<file path="src/rtl/rand_param_bank_pkg.sv">
// Shared constants, state encoding and the zero-seed guard for rand_param_bank.
package rand_pkg;

    localparam logic [15:0] LFSR_TAPS = 16'hB400;
    localparam logic [15:0] LFSR_ONE  = 16'h0001;

    typedef enum logic [1:0] {
        IDLE    = 2'd0,
        GEN     = 2'd1,
        PENDING = 2'd2,
        COMMIT  = 2'd3
    } state_e;

    // An all-zero Galois LFSR would lock up, so zero is mapped to one.
    function automatic logic [15:0] nonzero_seed(input logic [15:0] v);
        return (v == 16'h0000) ? LFSR_ONE : v;
    endfunction

endpackage

</file>
<file path="src/rtl/rand_param_bank_lfsr16.sv">
// 16-bit right-shifting Galois LFSR with zero-safe reset and load.
module lfsr16
    import rand_pkg::*;
#(
    parameter logic [15:0] SEED = 16'hACE1
) (
    input  logic        clk_in,
    input  logic        reset,
    input  logic        en,
    input  logic        load,
    input  logic [15:0] load_val,
    output logic [15:0] q,
    output logic [15:0] next
);

    localparam logic [15:0] SEED_SAFE = nonzero_seed(SEED);

    logic [15:0] q_q;
    logic [15:0] q_d;

    // Next-step value and register input selection
    always_comb begin
        next = {1'b0, q_q[15:1]} ^ (q_q[0] ? LFSR_TAPS : 16'h0000);
        q_d  = q_q;
        if (load) begin
            q_d = nonzero_seed(load_val);
        end else if (en) begin
            q_d = next;
        end else begin
            q_d = q_q;
        end
    end

    // LFSR state register
    always_ff @(posedge clk_in) begin
        if (reset) begin
            q_q <= SEED_SAFE;
        end else begin
            q_q <= q_d;
        end
    end

    assign q = q_q;

endmodule

</file>
<file path="src/rtl/rand_param_bank.sv">
// Generates a pseudo-random parameter word set into shadow registers on each
// step request and commits it to rnd_bus atomically at the next frame start.
module rand_param_bank
    import rand_pkg::*;
#(
    parameter int          N_WORDS = 10,
    parameter int          WORD_W  = 13,
    parameter logic [15:0] SEED    = 16'hACE1
) (
    input  logic                       clk_in,
    input  logic                       reset,
    input  logic                       step_pulse,
    input  logic                       frame_start,
    input  logic                       seed_load,
    input  logic [15:0]                seed_val,
    output logic [N_WORDS*WORD_W-1:0]  rnd_bus,
    output logic                       updated,
    output logic                       busy
);

    localparam int IDX_W = (N_WORDS > 1) ? $clog2(N_WORDS) : 1;
    localparam logic [IDX_W-1:0] IDX_LAST = IDX_W'(N_WORDS - 1);

    state_e                      state_q, state_d;
    logic [IDX_W-1:0]            idx_q, idx_d;
    logic [WORD_W-1:0]           shadow_q [N_WORDS];
    logic [WORD_W-1:0]           shadow_d [N_WORDS];
    logic [N_WORDS*WORD_W-1:0]   rnd_bus_q, rnd_bus_d;
    logic                        updated_q, updated_d;
    logic                        busy_q, busy_d;
    logic                        lfsr_en_s;
    logic                        lfsr_load_s;
    logic [15:0]                 lfsr_q_s;
    logic [15:0]                 lfsr_next_s;
    logic                        lfsr_unused_s;

    lfsr16 #(
        .SEED (SEED)
    ) u_lfsr (
        .clk_in   (clk_in),
        .reset    (reset),
        .en       (lfsr_en_s),
        .load     (lfsr_load_s),
        .load_val (seed_val),
        .q        (lfsr_q_s),
        .next     (lfsr_next_s)
    );

    assign lfsr_unused_s = ^{lfsr_q_s, lfsr_next_s[15:WORD_W]};

    // Next-state, shadow fill and commit logic
    always_comb begin
        state_d     = state_q;
        idx_d       = idx_q;
        shadow_d    = shadow_q;
        rnd_bus_d   = rnd_bus_q;
        updated_d   = 1'b0;
        lfsr_en_s   = 1'b0;
        lfsr_load_s = 1'b0;
        case (state_q)
            IDLE: begin
                // Seeds only land here so one word set never mixes two seeds.
                lfsr_load_s = seed_load;
                if (step_pulse) begin
                    state_d = GEN;
                    idx_d   = {IDX_W{1'b0}};
                end else begin
                    state_d = IDLE;
                end
            end
            GEN: begin
                lfsr_en_s       = 1'b1;
                shadow_d[idx_q] = lfsr_next_s[WORD_W-1:0];
                idx_d           = idx_q + {{(IDX_W-1){1'b0}}, 1'b1};
                if (idx_q == IDX_LAST) begin
                    state_d = PENDING;
                end else begin
                    state_d = GEN;
                end
            end
            PENDING: begin
                if (frame_start) begin
                    state_d = COMMIT;
                end else begin
                    state_d = PENDING;
                end
            end
            COMMIT: begin
                for (int k = 0; k < N_WORDS; k++) begin
                    rnd_bus_d[k*WORD_W +: WORD_W] = shadow_q[k];
                end
                updated_d = 1'b1;
                state_d   = IDLE;
            end
            default: begin
                state_d = IDLE;
            end
        endcase
        busy_d = (state_d == GEN) || (state_d == PENDING);
    end

    // State, shadow and output registers
    always_ff @(posedge clk_in) begin
        if (reset) begin
            state_q   <= IDLE;
            idx_q     <= {IDX_W{1'b0}};
            rnd_bus_q <= {(N_WORDS*WORD_W){1'b0}};
            updated_q <= 1'b0;
            busy_q    <= 1'b0;
            for (int k = 0; k < N_WORDS; k++) begin
                shadow_q[k] <= {WORD_W{1'b0}};
            end
        end else begin
            state_q   <= state_d;
            idx_q     <= idx_d;
            rnd_bus_q <= rnd_bus_d;
            updated_q <= updated_d;
            busy_q    <= busy_d;
            for (int k = 0; k < N_WORDS; k++) begin
                shadow_q[k] <= shadow_d[k];
            end
        end
    end

    assign rnd_bus = rnd_bus_q;
    assign updated = updated_q;
    assign busy    = busy_q;

endmodule
</file>
<file path="config.mk">
export PLATFORM = asap7
export DESIGN_NAME = rand_param_bank
export DESIGN_NICKNAME = d
export VERILOG_FILES = /design/src/rtl/rand_param_bank_pkg.sv /design/src/rtl/rand_param_bank_lfsr16.sv /design/src/rtl/rand_param_bank.sv
export SDC_FILE = /design/constraint.sdc
export NUM_CORES = 1
export LEC_CHECK = 0
export BUFFER_PORTS_ARGS = -buffer_cell BUFx2_ASAP7_75t_R
export CORE_ASPECT_RATIO = 0.6
export CORE_MARGIN = 1
export CORE_UTILIZATION = 40
export CORNER = BC
export CTS_CLUSTER_DIAMETER = 20
export DETAILED_ROUTE_END_ITERATION = 7
export PLACE_DENSITY = 0.63
export SETUP_SLACK_MARGIN = 20.0
export SYNTH_ARGS = -nofsm -noshare
export SYNTH_HDL_FRONTEND = slang
export SYNTH_SLANG_ARGS = --single-unit
</file>
<file path="constraint.sdc">
# times in ps, capacitances in fF
create_clock -name clk_in -period 528 [get_ports clk_in]
set_input_delay 52.8 -clock clk_in [delete_from_list [all_inputs] [get_ports clk_in]]
set_output_delay 52.8 -clock clk_in [all_outputs]
set_load 2 [all_outputs]
</file>
==> reports/results.tsv, run 1 <==
metric	value	unit
DPL Wire Length	2140	µm
sequential element share of the synthesized area	0.502	
worst-skew pair later-pin latency	66	ps
vias post-DR	10700	
clock slew at reported path FFs	14	ps
number of antenna diodes	0	
Leakage Power	122	nW
row count	57	
Yosys reg bits	284	
Startpoint Class	flop	
Avg WL per Cell	2.40	µm
DRC viols	0	
critical path data arrival time	367	ps
Vias per Instance	7.53	
Yosys top cell area share	0.502	
max_cap viols	0	
CP Capture Type	flop	
Die X	28.2	µm
Setup Skew	8.44	ps
die height	17.7	µm
Placeable Area	403	µm²
Area Overhead vs Synth	7.92	%
# placed instances	1397	
largest net degree at the start of global routing	85	
Most used DFF post-synth	DFFHQNx1	
WHS Path Cells	3	
final total power	0.00150	W
reg2reg path depth	4	
top-count cell post-synth	DFFHQNx1	
hold crit path type	in -> reg	
syn avg cell area	0.138	µm²
io pins	153	
H-tree levels	1	
die area	500	µm²
crit path kind	reg -> reg	
largest cells by area after synthesis	DFFHQNx1 (50%), OA211x2 (19%), NAND2x1 (12%), INVx1 (4.8%), BUFx2 (3.4%)	
mapped cell area	165	µm²
routability-driven placement congestion ratio	0.533	
status	completed	
Power Dens Cells	8450	nW/µm²
RSZ-0062 raised after global routing	no	
area leader, netlist	DFFHQNx1	
CTS tree	done	
nets	1292	
vias in the first global route	9202	
minimum clock period	314	ps
Antenna Nets Post-Route	0	
Setup-failing EPs final	0	
Worst Path Required	582	ps
busiest layer in global routing	M2	
fin util	0.442	
CTS root buf	BUFx8	
share of layout cells above drive strength 1	0.372	
GR Util All Layers	0.0789	
fin cells	1418	
fin crit share	0.594	
Mapped Nets	1219	
first-pass GRT wire length	5130	µm
Commonest cells post-synth	DFFHQNx1 (284), OA211x2 (262), NAND2x1 (235)	
Mapped Cells	1198	
Initial DRC Count	374	
M4 Track Usage GR	0.0257	
setup TNS	0	ps
drt total wl	3400	µm
final hold vios	0	
share of async-settable or async-resettable flops after synthesis	0	
CTS max path bufs	3	
maximum VDD drop	0.00285	V
Max Freq	3.19	GHz
yosys warns	1	
GRT overflow	0	
GRT M3 Usage	0.134	
Slew Limit Fails	0	
GR Util M2	0.214	
Slew HR	0.429	
post-CTS sizing	0	
CTS Sinks	284	
number of buffers created by CTS	15	
Initial Utilization	0.409	
critical path peak fanout	28	
1st-pass router iterations	6	
Post-CTS Setup Bufs	0	
hold_buf cts	0	
Yosys cell types	30	
input/output buffers	152	
worst slew pin tran	183	ps
cells by family (layout without fill, tap and decap cells):
kind of cell | count (synthesis) | in the layout | share of synthesized area
AOI/OAI and AO/OA | 343 | 343 | 0.241
buffers and inverters | 288 | 365 | 0.103
DFF | 284 | 284 | 0.502
and+or+nand+nor | 280 | 280 | 0.151
xor gates and xnor gates | 3 | 3 | 0.00292
registers in the layout, indices dropped and copies added, names as in the netlist:
signal    cells
idx_q         4
updated       1
busy          1
state_q       2
rnd_bus     130
u_lfsr.q     16
shadow_q    130
critical path, stage by stage (launching register included):
cell and delay, ps:
DFFHQNx1 81, INVx2 36, AND4x1 72, NAND2x1 74
OA211x2 33
cell usage in the layout, fill, tap and decap left out:
cell type and count:
AND2x2 7, AND3x1 12, AND4x1 3, AO21x1 44, AO221x1 2, AO32x1 2
AOI211x1 15, AOI21x1 5, BUFx12 3, BUFx16f 12, BUFx2 152, BUFx24 1
BUFx3 6, BUFx4f 1, BUFx6f 4, BUFx8 3, DFFHQNx1 284, INVx1 179
INVx2 2, INVx3 1, INVx5 1, NAND2x1 235, NAND2x2 1, NAND3x1 1
NOR2x1 2, NOR2x2 1, OA211x2 262, OA21x2 6, OA22x2 4, OAI21x1 3
OR2x2 4, OR3x1 4, OR4x1 6, OR5x1 4, XOR2x2 3
routing by layer:
layer  up-vias  share of wire  wire length, µm
M1        4133              -                -
M4         126          0.087              296
M6           0              0                0
M5           0          0.034              117
M7           -              0                0
M2        5867           0.46             1560
M3         552           0.42             1430
path summary, 6_finish.rpt:
kind / slack, ps / endpoint / startpoint
max: 214 / shadow_q[116]$_SDFFE_PP0P_ / state_q[0]$_SDFF_PP0_
min: 9 / busy$_SDFF_PP0_ / frame_start
max reg2reg: 214 / shadow_q[116]$_SDFFE_PP0P_ / state_q[0]$_SDFF_PP0_
min reg2reg: 40 / u_lfsr.q[8]$_SDFFE_PP0P_ / u_lfsr.q[8]$_SDFFE_PP0P_
stage by stage:
step	setup WS (ps)	instance area, µm²	hold WS, ps
2_1_floorplan	347	165	39.0
3_3_place_gp	223	172	40.3
3_5_place_dp	219	172	40.3
4_1_cts	222	178	6.51
5_1_grt	202	178	5.82
6_report	214	178	9.32
report_power, final:
part | internal, W | switching (W) | leakage (nW)
clock | 0.000303 | 0.000275 | 5.68
combinational | 0.0000317 | 0.0000566 | 69.6
sequential | 0.000826 | 0.0000119 | 46.5
total | 0.00116 | 0.000343 | 122
layout make-up:
cell class,count,area (µm²)
Tap cell,143,4.17
Clock inverter,1,0.102
Clock buffer,20,5.63
Inverter,182,8.02
Timing Repair Buffer,162,12.2
Fill cell,1980,225
Sequential cell,284,82.8
Multi-Input combinational cell,626,65.1
Power figures use the tool's default switching activity.
==> inputs of run 2 (changes only) <==
Clock period 528 ps to 310 ps, I/O delays scaled along.
==> reports/results.tsv, run 2 (same netlist as run 1, synthesis figures left out) <==
metric	value	unit	change
status	completed		
routability-driven placement congestion ratio	0.540		+1.3%
CP Capture Type	flop		
reg2reg path depth	5		+1
minimum clock period	234	ps	-80.0 ps
Slew HR	0.623		+0.193
Slew Limit Fails	0		unchanged
number of antenna diodes	0		unchanged
vias post-DR	10900		+1.6%
R2R setup slack	76	ps	-138 ps
vias in the first global route	9715		+5.6%
DPL Wire Length	2210	µm	+3.5%
1st-pass router iterations	4		-2
number of buffers created by CTS	15		unchanged
CTS max path bufs	3		unchanged
hold crit path type	in -> reg		
final hold vios	0		unchanged
WL M2	1580	µm	+1.0%
post-CTS sizing	0		unchanged
Initial DRC Count	374		unchanged
Power Dens Cells	14100	nW/µm²	+67%
Max Freq	4.28	GHz	+34%
die area	500	µm²	unchanged
commonest non-fill, non-tap cell in the layout	DFFHQNx1		
GR Util All Layers	0.0817		+0.00277
Leakage Power	124	nW	+2.1%
input/output buffers	152		unchanged
worst-skew pair later-pin latency	65	ps	about the same
CP endpoint	rnd_bus[66]$_SDFFE_PP0P_		
Area Overhead vs Synth	9.57	%	
RSZ-0062 raised after global routing	no		
CTS Sinks	284		unchanged
fin util	0.448		+0.00677
Vias per Instance	7.46		-0.95%
buffers plus inverters on the worst setup path	2		+1
Placeable Area	403	µm²	unchanged
crit-path cells	BUFx3 -> NOR2x2 -> BUFx6f -> NAND2x1 -> OA211x2		
row count	57		unchanged
crit path kind	reg -> reg		
most frequent cells in the layout	DFFHQNx1 (284), OA211x2 (262), NAND2x1 (235)		
crit path from	state_q[1]$_SDFF_PP0_		
delay-heaviest family, CP	buffers and inverters		
Setup Skew	7.47	ps	-0.980 ps
io pins	153		unchanged
nets	1326		+2.6%
DR WL M3	1470	µm	+3.2%
H-tree levels	1		unchanged
first-pass GRT wire length	5340	µm	+4.1%
Die X	28.2	µm	unchanged
DRC viols	0		unchanged
max_cap viols	0		unchanged
worst slew pin tran	121	ps	-61.8 ps
FF-to-FF End	rnd_bus[66]$_SDFFE_PP0P_		
critical path peak fanout	45		+61%
Startpoint Class	flop		
setup TNS	0	ps	unchanged
largest net degree at the start of global routing	67		-21%
Setup-failing EPs final	0		unchanged
Avg WL per Cell	2.38	µm	-0.71%
drt total wl	3470	µm	+1.9%
GRT overflow	0		unchanged
critical path data arrival time	289	ps	-79 ps
die height	17.7	µm	unchanged
R2R Path Start	state_q[1]$_SDFF_PP0_		
Initial Utilization	0.409		unchanged
CTS root buf	BUFx8		
Worst Path Required	365	ps	-217 ps
maximum VDD drop	0.00538	V	+89%
Antenna Nets Post-Route	0		unchanged
Slowest-stage cell, CP	DFFHQNx1		
CP peak stage delay	60	ps	-20 ps
CTS tree	done		
M4 routed WL	307	µm	+3.7%
share of layout cells above drive strength 1	0.389		+0.0177
clock slew at reported path FFs	15	ps	about the same
Worst path depth	5		+1
fin crit share	0.754		+0.160
[run 2: cell types whose count changed in the layout (fill, tap and decap cells not counted)]
cell    change
BUFx4f      +1
INVx3       +2
BUFx6f      +1
BUFx3      +16
BUFx24      -1
BUFx2      +17
INVx6       +1
[run 2: power by group]
group | internal [W] | switching (W)
sequential | 0.00141 | 0.0000187
clock | 0.000487 | 0.000481
combinational | 0.0000587 | 0.000101
[run 2: worst min path at each step]
stage,from,end,slack [ps],cells after the start
floorplan,step_pulse,busy$_SDFF_PP0_,38,2
global placement,u_lfsr.q[8]$_SDFFE_PP0P_,u_lfsr.q[8]$_SDFFE_PP0P_,40,1
detailed placement,u_lfsr.q[8]$_SDFFE_PP0P_,u_lfsr.q[8]$_SDFFE_PP0P_,40,1
CTS,step_pulse,busy$_SDFF_PP0_,1,4
global route,seed_val[12],u_lfsr.q[12]$_SDFFE_PP0P_,0.3,3
finish,step_pulse,busy$_SDFF_PP0_,4,4
[run 2: what timing repair did]
item                                   in CTS  in global routing
hold buffers                               17                  0
endpoints found under the hold margin      16                  0
setup buffers                               0                  0
[run 2: area by class of cell]
| type | count | area [µm²] |
|---|---|---|
| Fill cell | 2019 | 222 |
| Sequential cell | 284 | 82.8 |
| Multi-Input combinational cell | 626 | 65.1 |
| Timing Repair Buffer | 196 | 15.0 |
| Inverter | 182 | 8.02 |
| Clock buffer | 20 | 5.31 |
| Tap cell | 143 | 4.17 |
| Clock inverter | 4 | 0.365 |
[run 2: per-layer routing]
layer  global-route usage  share of wire  up-vias
M5                 0.0158          0.031        0
M6                      0              0        0
M1                      -              -     4204
M4                 0.0265          0.089      121
M7                      0              0        -
M2                  0.217           0.45     5949
M3                  0.143           0.42      578
[run 2: worst min-delay path, stage by stage]
cell and delay (ps):
BUFx2 13, OAI21x1 13, AOI21x1 8, BUFx2 13
[run 2: stage by stage]
step | hold WS [ps] | total power (W) | std cells | setup WS, ps | instance area (µm²)
6_report | 4.03 | 0.00255 | 1455 | 76.3 | 181
5_1_grt | 0.288 | 0.00261 | 1455 | 68.0 | 181
4_1_cts | 0.964 | 0.00257 | 1455 | 83.0 | 181
3_5_place_dp | 40.0 | 0.00163 | 1414 | 79.4 | 174
3_3_place_gp | 40.2 | 0.00163 | 1414 | 82.7 | 174
2_1_floorplan | 38.1 | 0.00160 | 1198 | 129 | 165
==> inputs of run 3 (changes only) <==
Clock period 310 ps to 230 ps, I/O delays scaled along.
==> reports/results.tsv, run 3 (same netlist as run 1, synthesis figures left out) <==
metric	value	unit	change
buffers plus inverters on the worst setup path	1		-1
DR WL M3	1470	µm	unchanged
row count	57		unchanged
Worst path depth	5		unchanged
most frequent cells in the layout	DFFHQNx1 (283), OA211x2 (262), NAND2x1 (235)		
CTS Sinks	284		unchanged
CP Capture Type	flop		
Slew HR	0.654		+0.0315
R2R Path Start	state_q[0]$_SDFF_PP0_		
CP endpoint	shadow_q[57]$_SDFFE_PP0P_		
crit-path cells	OR2x2 -> OR4x1 -> BUFx3 -> NAND2x1 -> OA211x2		
Setup-failing EPs final	0		unchanged
reg2reg path depth	5		unchanged
M4 routed WL	276	µm	-10%
die area	500	µm²	unchanged
final instance area	183	µm²	+1.3%
vias post-DR	10900		unchanged
DPL Wire Length	2240	µm	+1.1%
Initial Utilization	0.409		unchanged
delay-heaviest family, CP	simple AND/OR/NAND/NOR gates		
nets	1349		+1.7%
share of layout cells above drive strength 1	0.401		+0.0117
final hold vios	0		unchanged
critical path peak fanout	8		-82%
CTS max path bufs	3		unchanged
largest net degree at the start of global routing	48		-28%
Area Overhead vs Synth	11.0	%	
number of antenna diodes	0		unchanged
Startpoint Class	flop		
Avg WL per Cell	2.31	µm	-3.2%
Initial DRC Count	449		+20%
critical path data arrival time	253	ps	-36 ps
CTS tree	done		
io pins	153		unchanged
FF-to-FF End	shadow_q[57]$_SDFFE_PP0P_		
drt total wl	3410	µm	-1.6%
crit path from	state_q[0]$_SDFF_PP0_		
vias in the first global route	9697		-0.19%
Slew Limit Fails	0		unchanged
hold crit path type	in -> reg		
commonest non-fill, non-tap cell in the layout	DFFHQNx1		
DRC viols	0		unchanged
Slowest-stage cell, CP	DFFHQNx1		
Die X	28.2	µm	unchanged
RSZ-0062 raised after global routing	no		
H-tree levels	1		unchanged
Placeable Area	403	µm²	unchanged
Vias per Instance	7.34		-1.6%
CP peak stage delay	54	ps	-7 ps
setup TNS	0	ps	unchanged
GRT overflow	0		unchanged
minimum clock period	199	ps	-35.1 ps
Power Dens Cells	18900	nW/µm²	+34%
number of buffers created by CTS	15		unchanged
fin util	0.454		+0.00575
status	completed		
worst slew pin tran	111	ps	-10.1 ps
Sequential Area	82.8	µm²	about the same
placed standard-cell area	175	µm²	+0.77%
input/output buffers	152		unchanged
Setup Skew	6.27	ps	-1.20 ps
first-pass GRT wire length	5220	µm	-2.2%
Top Metal Used	M5		
Worst Path Required	284	ps	-81 ps
Leakage Power	127	nW	+1.9%
GR Util All Layers	0.0800		-0.00169
maximum VDD drop	0.00681	V	+27%
Max Freq	5.03	GHz	+18%
WL M2	1560	µm	-1.3%
crit path kind	reg -> reg		
die height	17.7	µm	unchanged
CTS root buf	BUFx8		
clock slew at reported path FFs	18	ps	+3 ps
multi-input logic area	65.1	µm²	unchanged
Antenna Nets Post-Route	0		unchanged
Post-CTS Setup Bufs	0		unchanged
1st-pass router iterations	4		unchanged
routability-driven placement congestion ratio	0.536		-0.87%
R2R setup slack	31	ps	-45 ps
fin crit share	0.864		+0.110
Fillers	2011		-0.40%
worst-skew pair later-pin latency	65	ps	about the same
max_cap viols	0		unchanged
-- run 3: power by group --
| group | internal [W] | switching (W) |
|---|---|---|
| Sequential | 0.00190 | 0.0000259 |
| Clock | 0.000674 | 0.000648 |
| Combinational | 0.0000843 | 0.000136 |
-- run 3: through the flow --
step | instances | worst slack, ps | hold slack (ps) | power, W
global route | 1479 | 24.1 | 0.650 | 0.00354
detailed placement | 1426 | 25.0 | 40.7 | 0.00220
finish | 1479 | 31.4 | 1.11 | 0.00346
floorplan | 1198 | 49.4 | 30.1 | 0.00216
global placement | 1426 | 27.5 | 40.1 | 0.00220
CTS | 1478 | 26.1 | 0.00473 | 0.00348
-- run 3: how the worst min path moves through the flow --
| stage | end | slack [ps] | cells after the start | from |
|---|---|---|---|---|
| global placement | u_lfsr.q[8]$_SDFFE_PP0P_ | 40 | 1 | u_lfsr.q[8]$_SDFFE_PP0P_ |
| CTS | idx_q[3]$_SDFFE_PP0P_ | 0.005 | 3 | reset |
| finish | u_lfsr.q[3]$_SDFFE_PP0P_ | 1 | 5 | seed_val[3] |
| floorplan | busy$_SDFF_PP0_ | 30 | 2 | step_pulse |
| detailed placement | u_lfsr.q[8]$_SDFFE_PP0P_ | 41 | 1 | u_lfsr.q[8]$_SDFFE_PP0P_ |
| global route | u_lfsr.q[4]$_SDFFE_PP0P_ | 0.6 | 5 | seed_val[4] |
-- run 3: area by class of cell --
| cell class | count | share of cell area |
|---|---|---|
| clock buffers | 23 | 0.0304 |
| multi-input cells | 626 | 0.356 |
| repair buffers | 219 | 0.0935 |
| clock inverters | 2 | 0.00143 |
| inverters | 182 | 0.0438 |
| flip-flops and latches | 284 | 0.452 |
| well taps | 143 | 0.0228 |
-- run 3: per-layer routing --
| metal | track usage | vias to the layer above |
|---|---|---|
| M7 | 0 | - |
| M6 | 0 | 0 |
| M5 | 0.0146 | 0 |
| M4 | 0.0226 | 122 |
| M3 | 0.141 | 534 |
| M2 | 0.215 | 5945 |
| M1 | - | 4251 |
-- run 3: what timing repair did --
item / in CTS / in global routing
resized for setup: 0 / 1
setup endpoints to repair: 0 / 26
hold buffers: 27 / 1
hold endpoints to repair: 20 / 1
-- run 3: tightest hold or removal path: stages --
cell,delay [ps]
BUFx2,11
BUFx2,13
NAND2x1,7
OA211x2,17
AOI211x1,7
